$ cat src/rtl/order_tx_sched.sv
// Order frame launch scheduler: round-robin grant, frame watchdog, MsgSeqNum.
// Define ORDER_GAP_EN to insert GAP_CYCLES busy idle cycles after each frame.
module order_tx_sched #(
  parameter int GAP_CYCLES     = 4,
  parameter int TIMEOUT_CYCLES = 8
) (
  input  logic        clk,
  input  logic        resetn,
  input  logic [3:0]  req,
  input  logic        tready,
  input  logic        frame_last,
  input  logic        seq_load,
  input  logic [31:0] seq_init,
  output logic [3:0]  grant,
  output logic [1:0]  sel,
  output logic        pld_enable,
  output logic [31:0] msg_seq_num,
  output logic        busy,
  output logic        timeout_err
);

  typedef enum logic [1:0] {
    IDLE,
    WAIT_LAST,
    GAP
  } state_t;

  // One counter serves both the frame watchdog and the gap timer.
  localparam int CMAX = (TIMEOUT_CYCLES > GAP_CYCLES) ?
                        TIMEOUT_CYCLES : GAP_CYCLES;
  localparam int CW = $clog2(CMAX + 1);

  state_t        state_q, state_d;
  logic [1:0]    ptr_q, ptr_d;
  logic [CW-1:0] cnt_q, cnt_d;
  logic [3:0]    grant_d;
  logic [1:0]    sel_d;
  logic          pld_d;
  logic [31:0]   seq_d;
  logic          busy_d;
  logic          err_d;
  logic          leave;

  logic          win_found;
  logic [1:0]    win_idx;
  logic [1:0]    idx;

  // Round-robin pick: first pending request at or above ptr, wrapping.
  always_comb begin
    win_found = 1'b0;
    win_idx   = ptr_q;
    idx       = '0;
    for (int k = 0; k < 4; k++) begin
      idx = ptr_q + 2'(k);
      if (!win_found && req[idx]) begin
        win_found = 1'b1;
        win_idx   = idx;
      end
    end
  end

  // Next-state and next-output logic; every output is registered below.
  always_comb begin
    state_d = state_q;
    ptr_d   = ptr_q;
    cnt_d   = cnt_q;
    grant_d = '0;
    pld_d   = 1'b0;
    sel_d   = sel;
    seq_d   = msg_seq_num;
    busy_d  = busy;
    err_d   = timeout_err;
    leave   = 1'b0;
    case (state_q)
      IDLE: begin
        if (seq_load) begin
          seq_d = seq_init;
        end else if (win_found && tready) begin
          state_d = WAIT_LAST;
          grant_d = 4'(1) << win_idx;
          sel_d   = win_idx;
          pld_d   = 1'b1;
          busy_d  = 1'b1;
          ptr_d   = win_idx + 2'd1;
          cnt_d   = CW'(1);
        end
      end
      WAIT_LAST: begin
        if (frame_last) begin
          seq_d = msg_seq_num + 32'd1;
          leave = 1'b1;
        end else if (cnt_q == CW'(TIMEOUT_CYCLES)) begin
          err_d = 1'b1;
          leave = 1'b1;
        end else begin
          cnt_d = cnt_q + CW'(1);
        end
      end
      GAP: begin
        if (cnt_q == CW'(GAP_CYCLES)) begin
          state_d = IDLE;
          busy_d  = 1'b0;
        end else begin
          cnt_d = cnt_q + CW'(1);
        end
      end
      default: begin
        state_d = IDLE;
        busy_d  = 1'b0;
      end
    endcase
    if (leave) begin
`ifdef ORDER_GAP_EN
      state_d = GAP;
      cnt_d   = CW'(1);
`else
      state_d = IDLE;
      busy_d  = 1'b0;
`endif
    end
  end

  // State and output registers; reset overrides every other input.
  always_ff @(posedge clk) begin
    if (!resetn) begin
      state_q     <= IDLE;
      ptr_q       <= '0;
      cnt_q       <= '0;
      grant       <= '0;
      sel         <= '0;
      pld_enable  <= 1'b0;
      msg_seq_num <= 32'd1;
      busy        <= 1'b0;
      timeout_err <= 1'b0;
    end else begin
      state_q     <= state_d;
      ptr_q       <= ptr_d;
      cnt_q       <= cnt_d;
      grant       <= grant_d;
      sel         <= sel_d;
      pld_enable  <= pld_d;
      msg_seq_num <= seq_d;
      busy        <= busy_d;
      timeout_err <= err_d;
    end
  end

endmodule

$ cat config.mk
export PLATFORM = ihp-sg13g2
export DESIGN_NAME = order_tx_sched
export DESIGN_NICKNAME = d
export VERILOG_FILES = /design/src/rtl/order_tx_sched.sv
export SDC_FILE = /design/constraint.sdc
export NUM_CORES = 1
export LEC_CHECK = 0
export BUFFER_PORTS_ARGS = -buffer_cell sg13g2_buf_2
export CAP_MARGIN = 20
export CORE_MARGIN = 17
export CORE_UTILIZATION = 50
export CTS_CLUSTER_DIAMETER = 30
export DETAILED_ROUTE_END_ITERATION = 8
export PLACE_DENSITY = 0.79
export SLEW_MARGIN = 20
export SYNTH_ARGS = -nofsm -noshare
export SYNTH_HDL_FRONTEND = slang
export SYNTH_SLANG_ARGS = --single-unit
export TNS_END_PERCENT = 5
$ cat constraint.sdc
create_clock -name clk -period 1.3 [get_ports clk]
set_input_delay 0.065 -clock clk [delete_from_list [all_inputs] [get_ports clk]]
set_output_delay 0.065 -clock clk [all_outputs]
set_load 0.02 [all_outputs]
==> results, run 1 <==
- The flow ran to the end, and the final reports show no timing, DRC or antenna violations.
- The number of library cell types mapped by synthesis is 29.
- The clock sink total is between 40 and 50.
- The worst slack at placement is a little over 4 ps.
- The worst register-to-register path has a setup slack of between 40 and 50 ps.
- The xor and xnor fraction of the mapped netlist area is 0.0451.
- The cell family contributing the most delay on the critical path is simple AND/OR/NAND/NOR gates.
- TritonCTS built the clock tree.
- By count the netlist is led by 47 x dfrbpq_1, 36 x a21oi_1, 29 x nand2_1.
- The number of buffers between clock root and the deepest sink is 2.
- The Metal4 routed wirelength is roughly 460 um.
- The via count normalized by instance count is about 5.8.
- The post-route Metal2 wirelength is approximately 6.9 mm.
- For the final database, setup skew stands at 8.07 ps.
- The number of global-route vias before repair is ~3.1k.
- STA classifies the critical path endpoint as a flop.
- At the worst endpoint, the arrival time is between 1000 and 1500 ps.
- In this run the power density over the cells is approximately 460 mW/mm2.
- The final hold violation count is 0.
- Buffers inserted during clock tree synthesis total 9.
- Setup repair after global routing could not meet its margin everywhere.
- The class of the most critical setup path is flop to flop.
- The fraction of final layout cells sized beyond drive strength 1 is 0.201.
- The combinational family with the most area after synthesis is simple AND/OR/NAND/NOR gates.
- For this run, design rule violations remaining after detail routing come to 0.
- After detailed routing, the average wire length per cell comes to approximately 23 um.
- STA classifies the critical path startpoint as a flop.
- The repair_antennas step left the layout with diodes totalling 0.
- For this run the aggregate overflow at the end of global routing stands at 0.
- The largest individual stage delay along the critical path comes from the cell and4_2.
- The post-synthesis cell type with the largest combined area is dfrbpq_1.
- The area share of the leading cell type in the synthesized netlist is 0.421.
- The final worst-path setup slack is approximately 47 ps.
- The clock-pin transition on the worst setup and hold timing paths is roughly 50 ps.
- Clock tree synthesis selected as its root buffer the cell buf_4.
- The leakage power figure is 252 nW.
- For this run, the total global-route usage over all layers was measured as 0.0902.
- For the finished layout, the period the worst path requires is roughly 1300 ps.
- The number of tap cells inserted is 0.
- In this run the tool buffered the top-level ports with ~80 buffer cells.
- The number of H-tree branching levels is 3.
- The number of max-fanout violations in the final report was 0.
- After detailed routing, the Metal3 layer carries roughly 5.4 mm of wire.
- From bottom edge to top edge, the die measures around 140 um.
- Row generation in the floorplan step produced 27 rows.
- The top achievable clock speed is 0.798 GHz.
- The compound-gate portion of the synthesized area came to 0.151.
- The mapped netlist covers about 0.0055 mm2.
- Counting every instance in the synthesized netlist gives 365.
- For the final routed database, the setup TNS stands at 0 ps.
- The tightest min-delay check is of the input port to flop type.
- The slew at the pin closest to its max-slew limit is between 300 and 400 ps.
- The detailed router used layers up to and including Metal5.
- The total of fill cells in the finished design is between 500 and 600.
- For this run, the register share of the synthesized area comes to 0.421.
- The proportion of synthesized area in mux cells is 0.0564.
- The total half-perimeter wirelength after legalization and detailed placement is 10.3 mm.
- The maximum ir drop on the vdd rail is ~7.0 mV.
- Walking the worst path, the cells encountered are and4_2 > nand4_1 > buf_2 > nor4_1 > xnor2_1 > a221oi_1.
- The worst endpoint required time is roughly 1400 ps.
- In this run the standard cell core region covers roughly 0.011 mm2.
- From synthesis to final layout, the design area changed by 28.8%.
- The max-slew violation count was 0.
- The detailed router placed 3151 vias in this run.
- The worst pin sits at a relative slew slack of 0.857.
- The die boundary width is between 100 and 150 um.
- For this design, the CTS-stage hold fixing added 0 buffers.
- The violation count after the first detailed-route iteration is approximately 190.
- The I/O pin count is 82.
- The first global-routing pass estimated about 20 mm of wire.
- The number of synthesis warnings is 1.
- The delay of the slowest cell on the worst path is ~240 ps.
- The max-capacitance violation count is 0.
- In this run the worst path has a maximum fanout of 6.
- The full die area is ~0.019 mm2.
- The synthesized design contains 47 register bits.
- The pin count of the biggest net entering global routing is 9.
- Dividing the final minimum period by the clock period gives 0.964.
- The aggregate routed wire length is about 13 mm.
- After synthesis, the cell types taking the most area are dfrbpq_1 42%, a21oi_1 6.0%, mux2_1 5.6%.
- The final layout contains between 500 and 600 nets.
- At the end of routability-driven placement, the weighted congestion stood at 0.509.
- The setup-violating endpoint count in the final report is 0.
- The number of buffers and inverters on the critical path is 1.
- Of the total synthesized cell area, the portion taken by AND, OR, NAND and NOR gates is 0.286.
- The effective utilization at floorplan is 0.515.
- The dominant synthesized flop cell is dfrbpq_1.
- The average instance area after synthesis is between 10 and 15 um2.
- The residual antenna-violating net count after detailed routing is 0.
- The initial antenna violation count is 0.
- At the later pin of the worst-skew pair, clock insertion delay measures 230 ps.
- Before antenna repair, the detailed router went through 4 iterations.
- The most instantiated library cell after synthesis is dfrbpq_1.
[layout by cell type (no fill, tap or decap), types with 3 or more instances in the layout]
cell	n
nor2b_1	9
buf_4	11
mux2_1	17
tiehi	47
or3_1	5
dfrbpq_1	39
nor4_1	7
nand3_1	17
nand2_1	29
o21ai_1	23
nand2b_1	18
a221oi_1	3
dfrbpq_2	8
nand4_1	14
xnor2_1	10
nor3_1	15
nor2_1	28
buf_2	86
nand3b_1	3
a21oi_1	36
and4_2	3
inv_1	8
a22oi_1	12
and4_1	4
a21o_1	9
buf_1	59
and2_1	11
xor2_1	7
[stage by stage]
step                      cell area [um2]  hold slack [ps]  std cells  total power, mW   util
final                                7050             40.8        546             3.24  0.663
after global routing                 7050             18.7        546             3.36  0.663
after CTS                            6980             25.9        543             3.25  0.656
after detailed placement             6800              268        527             2.61  0.639
after global placement               6800              259        527             2.59  0.639
after floorplan                      5820              178        411             2.40      -
[layer usage]
| metal | up-vias | global-route usage |
|---|---|---|
| Metal2 | 1398 | 0.239 |
| Metal3 | 100 | 0.133 |
| Metal4 | 2 | 0.00218 |
| Metal5 | - | 0 |
| Metal1 | 1651 | - |
[timing repair]
item	CTS	global route
setup buffers	0	3
endpoints found under the setup margin	3	17
pin swaps	2	7
resized for setup	0	9
[power by group]
part | switching (mW) | internal [mW]
registers | 0.0447 | 2.05
clock network | 0.343 | 0.309
logic | 0.283 | 0.205
[area by class of cell]
class | count | area, um2 | area share
clock buffer | 15 | 174 | 0.0247
inverter | 7 | 38.1 | 0.00541
tie | 47 | 341 | 0.0484
sequential | 47 | 2320 | 0.329
multi-input combinational | 287 | 2950 | 0.419
timing repair buffer | 142 | 1220 | 0.173
clock inverter | 1 | 5.44 | 0.000772
[cells by family after synthesis]
group | after synthesis
buffers and inverters | 30
AND/OR/NAND/NOR | 170
flip-flops | 47
other | 1
multiplexers | 17
AO/OA/AOI/OAI | 83
XOR/XNOR | 17
[path summary, 6_finish.rpt]
kind,startpoint,cells after the start,end
setup / recovery,msg_seq_num[14],6,msg_seq_num[28]
hold / removal,seq_init[28],3,msg_seq_num[28]
setup reg to reg,msg_seq_num[14],6,msg_seq_num[28]
hold reg to reg,timeout_err,2,timeout_err
[registers in the layout, summed over array words and instances, names as in the netlist]
signal	cells
busy	1
cnt_q	4
grant	4
msg_seq_num	32
pld_enable	1
ptr_q	2
sel	2
timeout_err	1
[worst register-to-register path: stages, from the launching register on]
cell and delay [ps]:
dfrbpq_1 190, and4_2 240, nand4_1 170, buf_2 130
nor4_1 170, xnor2_1 90, a221oi_1 130
No activity file was read; power rests on OpenSTA's default activity.
==> run 2, diff against run 1 <==
--- a/config.mk
+++ b/config.mk
@@ -8,10 +8,9 @@
 export BUFFER_PORTS_ARGS = -buffer_cell sg13g2_buf_2
 export CAP_MARGIN = 20
 export CORE_MARGIN = 17
-export CORE_UTILIZATION = 50
+export CORE_UTILIZATION = 25
 export CTS_CLUSTER_DIAMETER = 30
 export DETAILED_ROUTE_END_ITERATION = 8
-export PLACE_DENSITY = 0.79
 export SLEW_MARGIN = 20
 export SYNTH_ARGS = -nofsm -noshare
 export SYNTH_HDL_FRONTEND = slang
==> results, run 2 (synthesized netlist as in run 1, its figures left out) <==
- The top achievable clock speed is between 0.8 and 0.9 GHz.
- The maximum clock skew at final layout is about 4.8 ps.
- The destination of the worst register-to-register timing path is msg_seq_num[30].
- The shortest clock period the worst path allows after layout is approximately 1200 ps.
- Setup repair after global routing could not meet its margin everywhere.
- The worst endpoint required time is about 1400 ps.
- Summed over all cells, the static leakage comes to around 900 nW.
- The number of H-tree branching levels is 3.
- The pin count of the biggest net entering global routing is 9.
- The worst slack at placement is ~36 ps.
- The worst setup path is launched from a flop.
- TritonCTS built the clock tree.
- The global-route usage over all layers is 0.0561.
- The sequential cell area in the final layout is approximately 0.0023 mm2.
- The cell area power density is roughly 500 mW/mm2.
- The first-pass detailed-route iteration total is 4.
- The run finished with clean final reports.
- The hold buffer count at CTS is 0.
- For this design the top-level I/O count stands at about 80.
- Summed over all layers, the global routing overflow is 0.
- The number of cells traversed by the worst hold path is 3.
- The reg-to-reg setup timing slack is around 66 ps.
- The number of nets in the finished design is around 590.
- The die boundary width is around 180 um.
- The depth of the worst register-to-register path is 7.
- The diode insertion count for antenna repair is 0.
- In the layout the commonest cells are 88 x buf_2, 64 x buf_1, 47 x tiehi.
- The number of max-fanout violations in the final report is 0.
- After detailed routing, the wire length on Metal2 is about 7.5 mm.
- Detailed routing inserted a total of just over 3k vias.
- The setup-violating endpoint count in the final report is 0.
- The remaining design rule violation count is 0.
- The number of buffers between clock root and the deepest sink is 2.
- The max-capacitance violation count is 0.
- The clock latency on the worst-skew pair is around 180 ps.
- The initial antenna violation count is 0.
- The number of flip-flops under the largest register name is 32.
- The number of tap cells inserted is 0.
- The floorplan has 38 rows.
- At the end of routability-driven placement, the weighted congestion stood at approximately 0.52.
- Clock tree synthesis found a total of 47 sinks.
- The critical path data arrival time is approximately 1300 ps.
- The first global-routing pass estimated between 20 and 25 mm of wire.
- The fraction of final layout cells sized beyond drive strength 1 is 0.207.
- The via count normalized by instance count is ~5.5.
- The effective utilization at floorplan is 0.258.
- The violation count after the first detailed-route iteration is between 100 and 150.
- The final hold violation count is 0.
- The combined area of the multi-input logic cells is 0.00296 mm2.
- The cell sitting at the root of the clock tree is a buf_8.
- In the finished design, the share of the clock period the worst path needs comes to 0.949.
- The core outline area is 0.0212 mm2.
- The largest registers in the layout are msg_seq_num: 32 flops, cnt_q: 4 flops, grant: 4 flops.
- The startpoint identified for the worst hold timing path is seq_init[28].
- The signed area change from the synthesized netlist to the final layout is 31.1%.
- After filler insertion, the fill cell instance count of the layout stands at ~1.4k.
- The total Metal3 wirelength after detailed routing is around 6 mm.
- The max-slew violation count is 0.
- The register containing the most flip-flops in the final layout is msg_seq_num.
- The maximum ir drop on the vdd rail is 11.8 mV.
- The tightest hold path in the finished design has a slack of between 80 and 90 ps.
- The clock-pin transition on the worst setup and hold timing paths is 30 ps.
- The launch point of the worst reg-to-reg path is msg_seq_num[3].
- The class of the most critical setup path is flop to flop.
- At the pin with the least slew margin, the transition time is between 300 and 400 ps.
- The number of global-route vias before repair is roughly 3.1k.
- The final worst-path setup slack is around 66 ps.
- In this run the worst path has a maximum fanout of 7.
- The path with the worst hold slack has its endpoint at msg_seq_num[28].
- For the final routed database, the setup TNS stands at 0 ps.
- The die covers about 0.033 mm2.
- The type of the worst min-delay path is input port to flop.
- Once detailed placement completed, the half-perimeter wirelength came to approximately 11 mm.
- The number of port buffers is 81.
- STA classifies the critical path endpoint as a flop.
- The aggregate routed wire length is approximately 14 mm.
- The average wire per standard cell is between 20 and 25 um.
- After detailed routing, the Metal4 layer carries roughly 270 um of wire.
- The normalized max-slew margin is 0.859.
- The die is about 180 um tall.
- TritonCTS created 9 clock buffers.
- The most common cell after layout, fill and taps aside is buf_2.
- The residual antenna-violating net count after detailed routing is 0.
-- run 2: changes by cell type in the layout (fill, tap and decap cells not counted), sizes merged --
cell | before | now
buf | 157 | 163
-- run 2: worst max-delay path, stage by stage, from the launching register on --
cell,delay [ps]
dfrbpq_2,200
and4_1,180
buf_4,120
nand4_1,150
buf_1,120
nor4_1,150
xnor2_1,130
o21ai_1,70
-- run 2: power breakdown --
| part | switching (mW) | internal, mW |
|---|---|---|
| combinational | 0.291 | 0.209 |
| clock | 0.384 | 0.563 |
| sequential | 0.0413 | 2.06 |
-- run 2: area by class of cell --
type                            instances  area share
Sequential cell                        47       0.323
Inverter                                7     0.00531
Tie cell                               47      0.0476
Clock inverter                          1    0.000759
Multi-Input combinational cell        287       0.413
Clock buffer                           15      0.0357
Timing Repair Buffer                  148       0.174
-- run 2: routing by layer --
layer,up-vias,track usage,share of wire
Metal1,1665,-,-
Metal2,1337,0.142,0.54
Metal3,43,0.0888,0.44
Metal4,2,0,0.020
Metal5,-,0,0.00015
-- run 2: worst max path at each step --
stage                                from         endpoint  slack (ps)
final                      msg_seq_num[3]  msg_seq_num[30]          70
after global routing       msg_seq_num[3]  msg_seq_num[28]         -20
after CTS                  msg_seq_num[7]  msg_seq_num[14]          40
after detailed placement             busy  msg_seq_num[16]          40
after global placement    msg_seq_num[14]  msg_seq_num[25]          70
after floorplan            msg_seq_num[2]  msg_seq_num[26]           4
-- run 2: what timing repair did --
item,in CTS,in global routing
setup buffers,0,3
gates resized for setup,0,11
endpoints found under the hold margin,0,0
endpoints found under the setup margin,0,17
-- run 2: through the flow --
step,total power [mW],cell area [um2],utilization,cells
3_3_place_gp,2.61,6850,0.323,533
3_5_place_dp,2.62,6850,0.323,533
2_1_floorplan,2.40,5820,-,411
4_1_cts,3.57,7110,0.336,549
5_1_grt,3.68,7170,0.339,552
6_report,3.55,7170,0.339,552
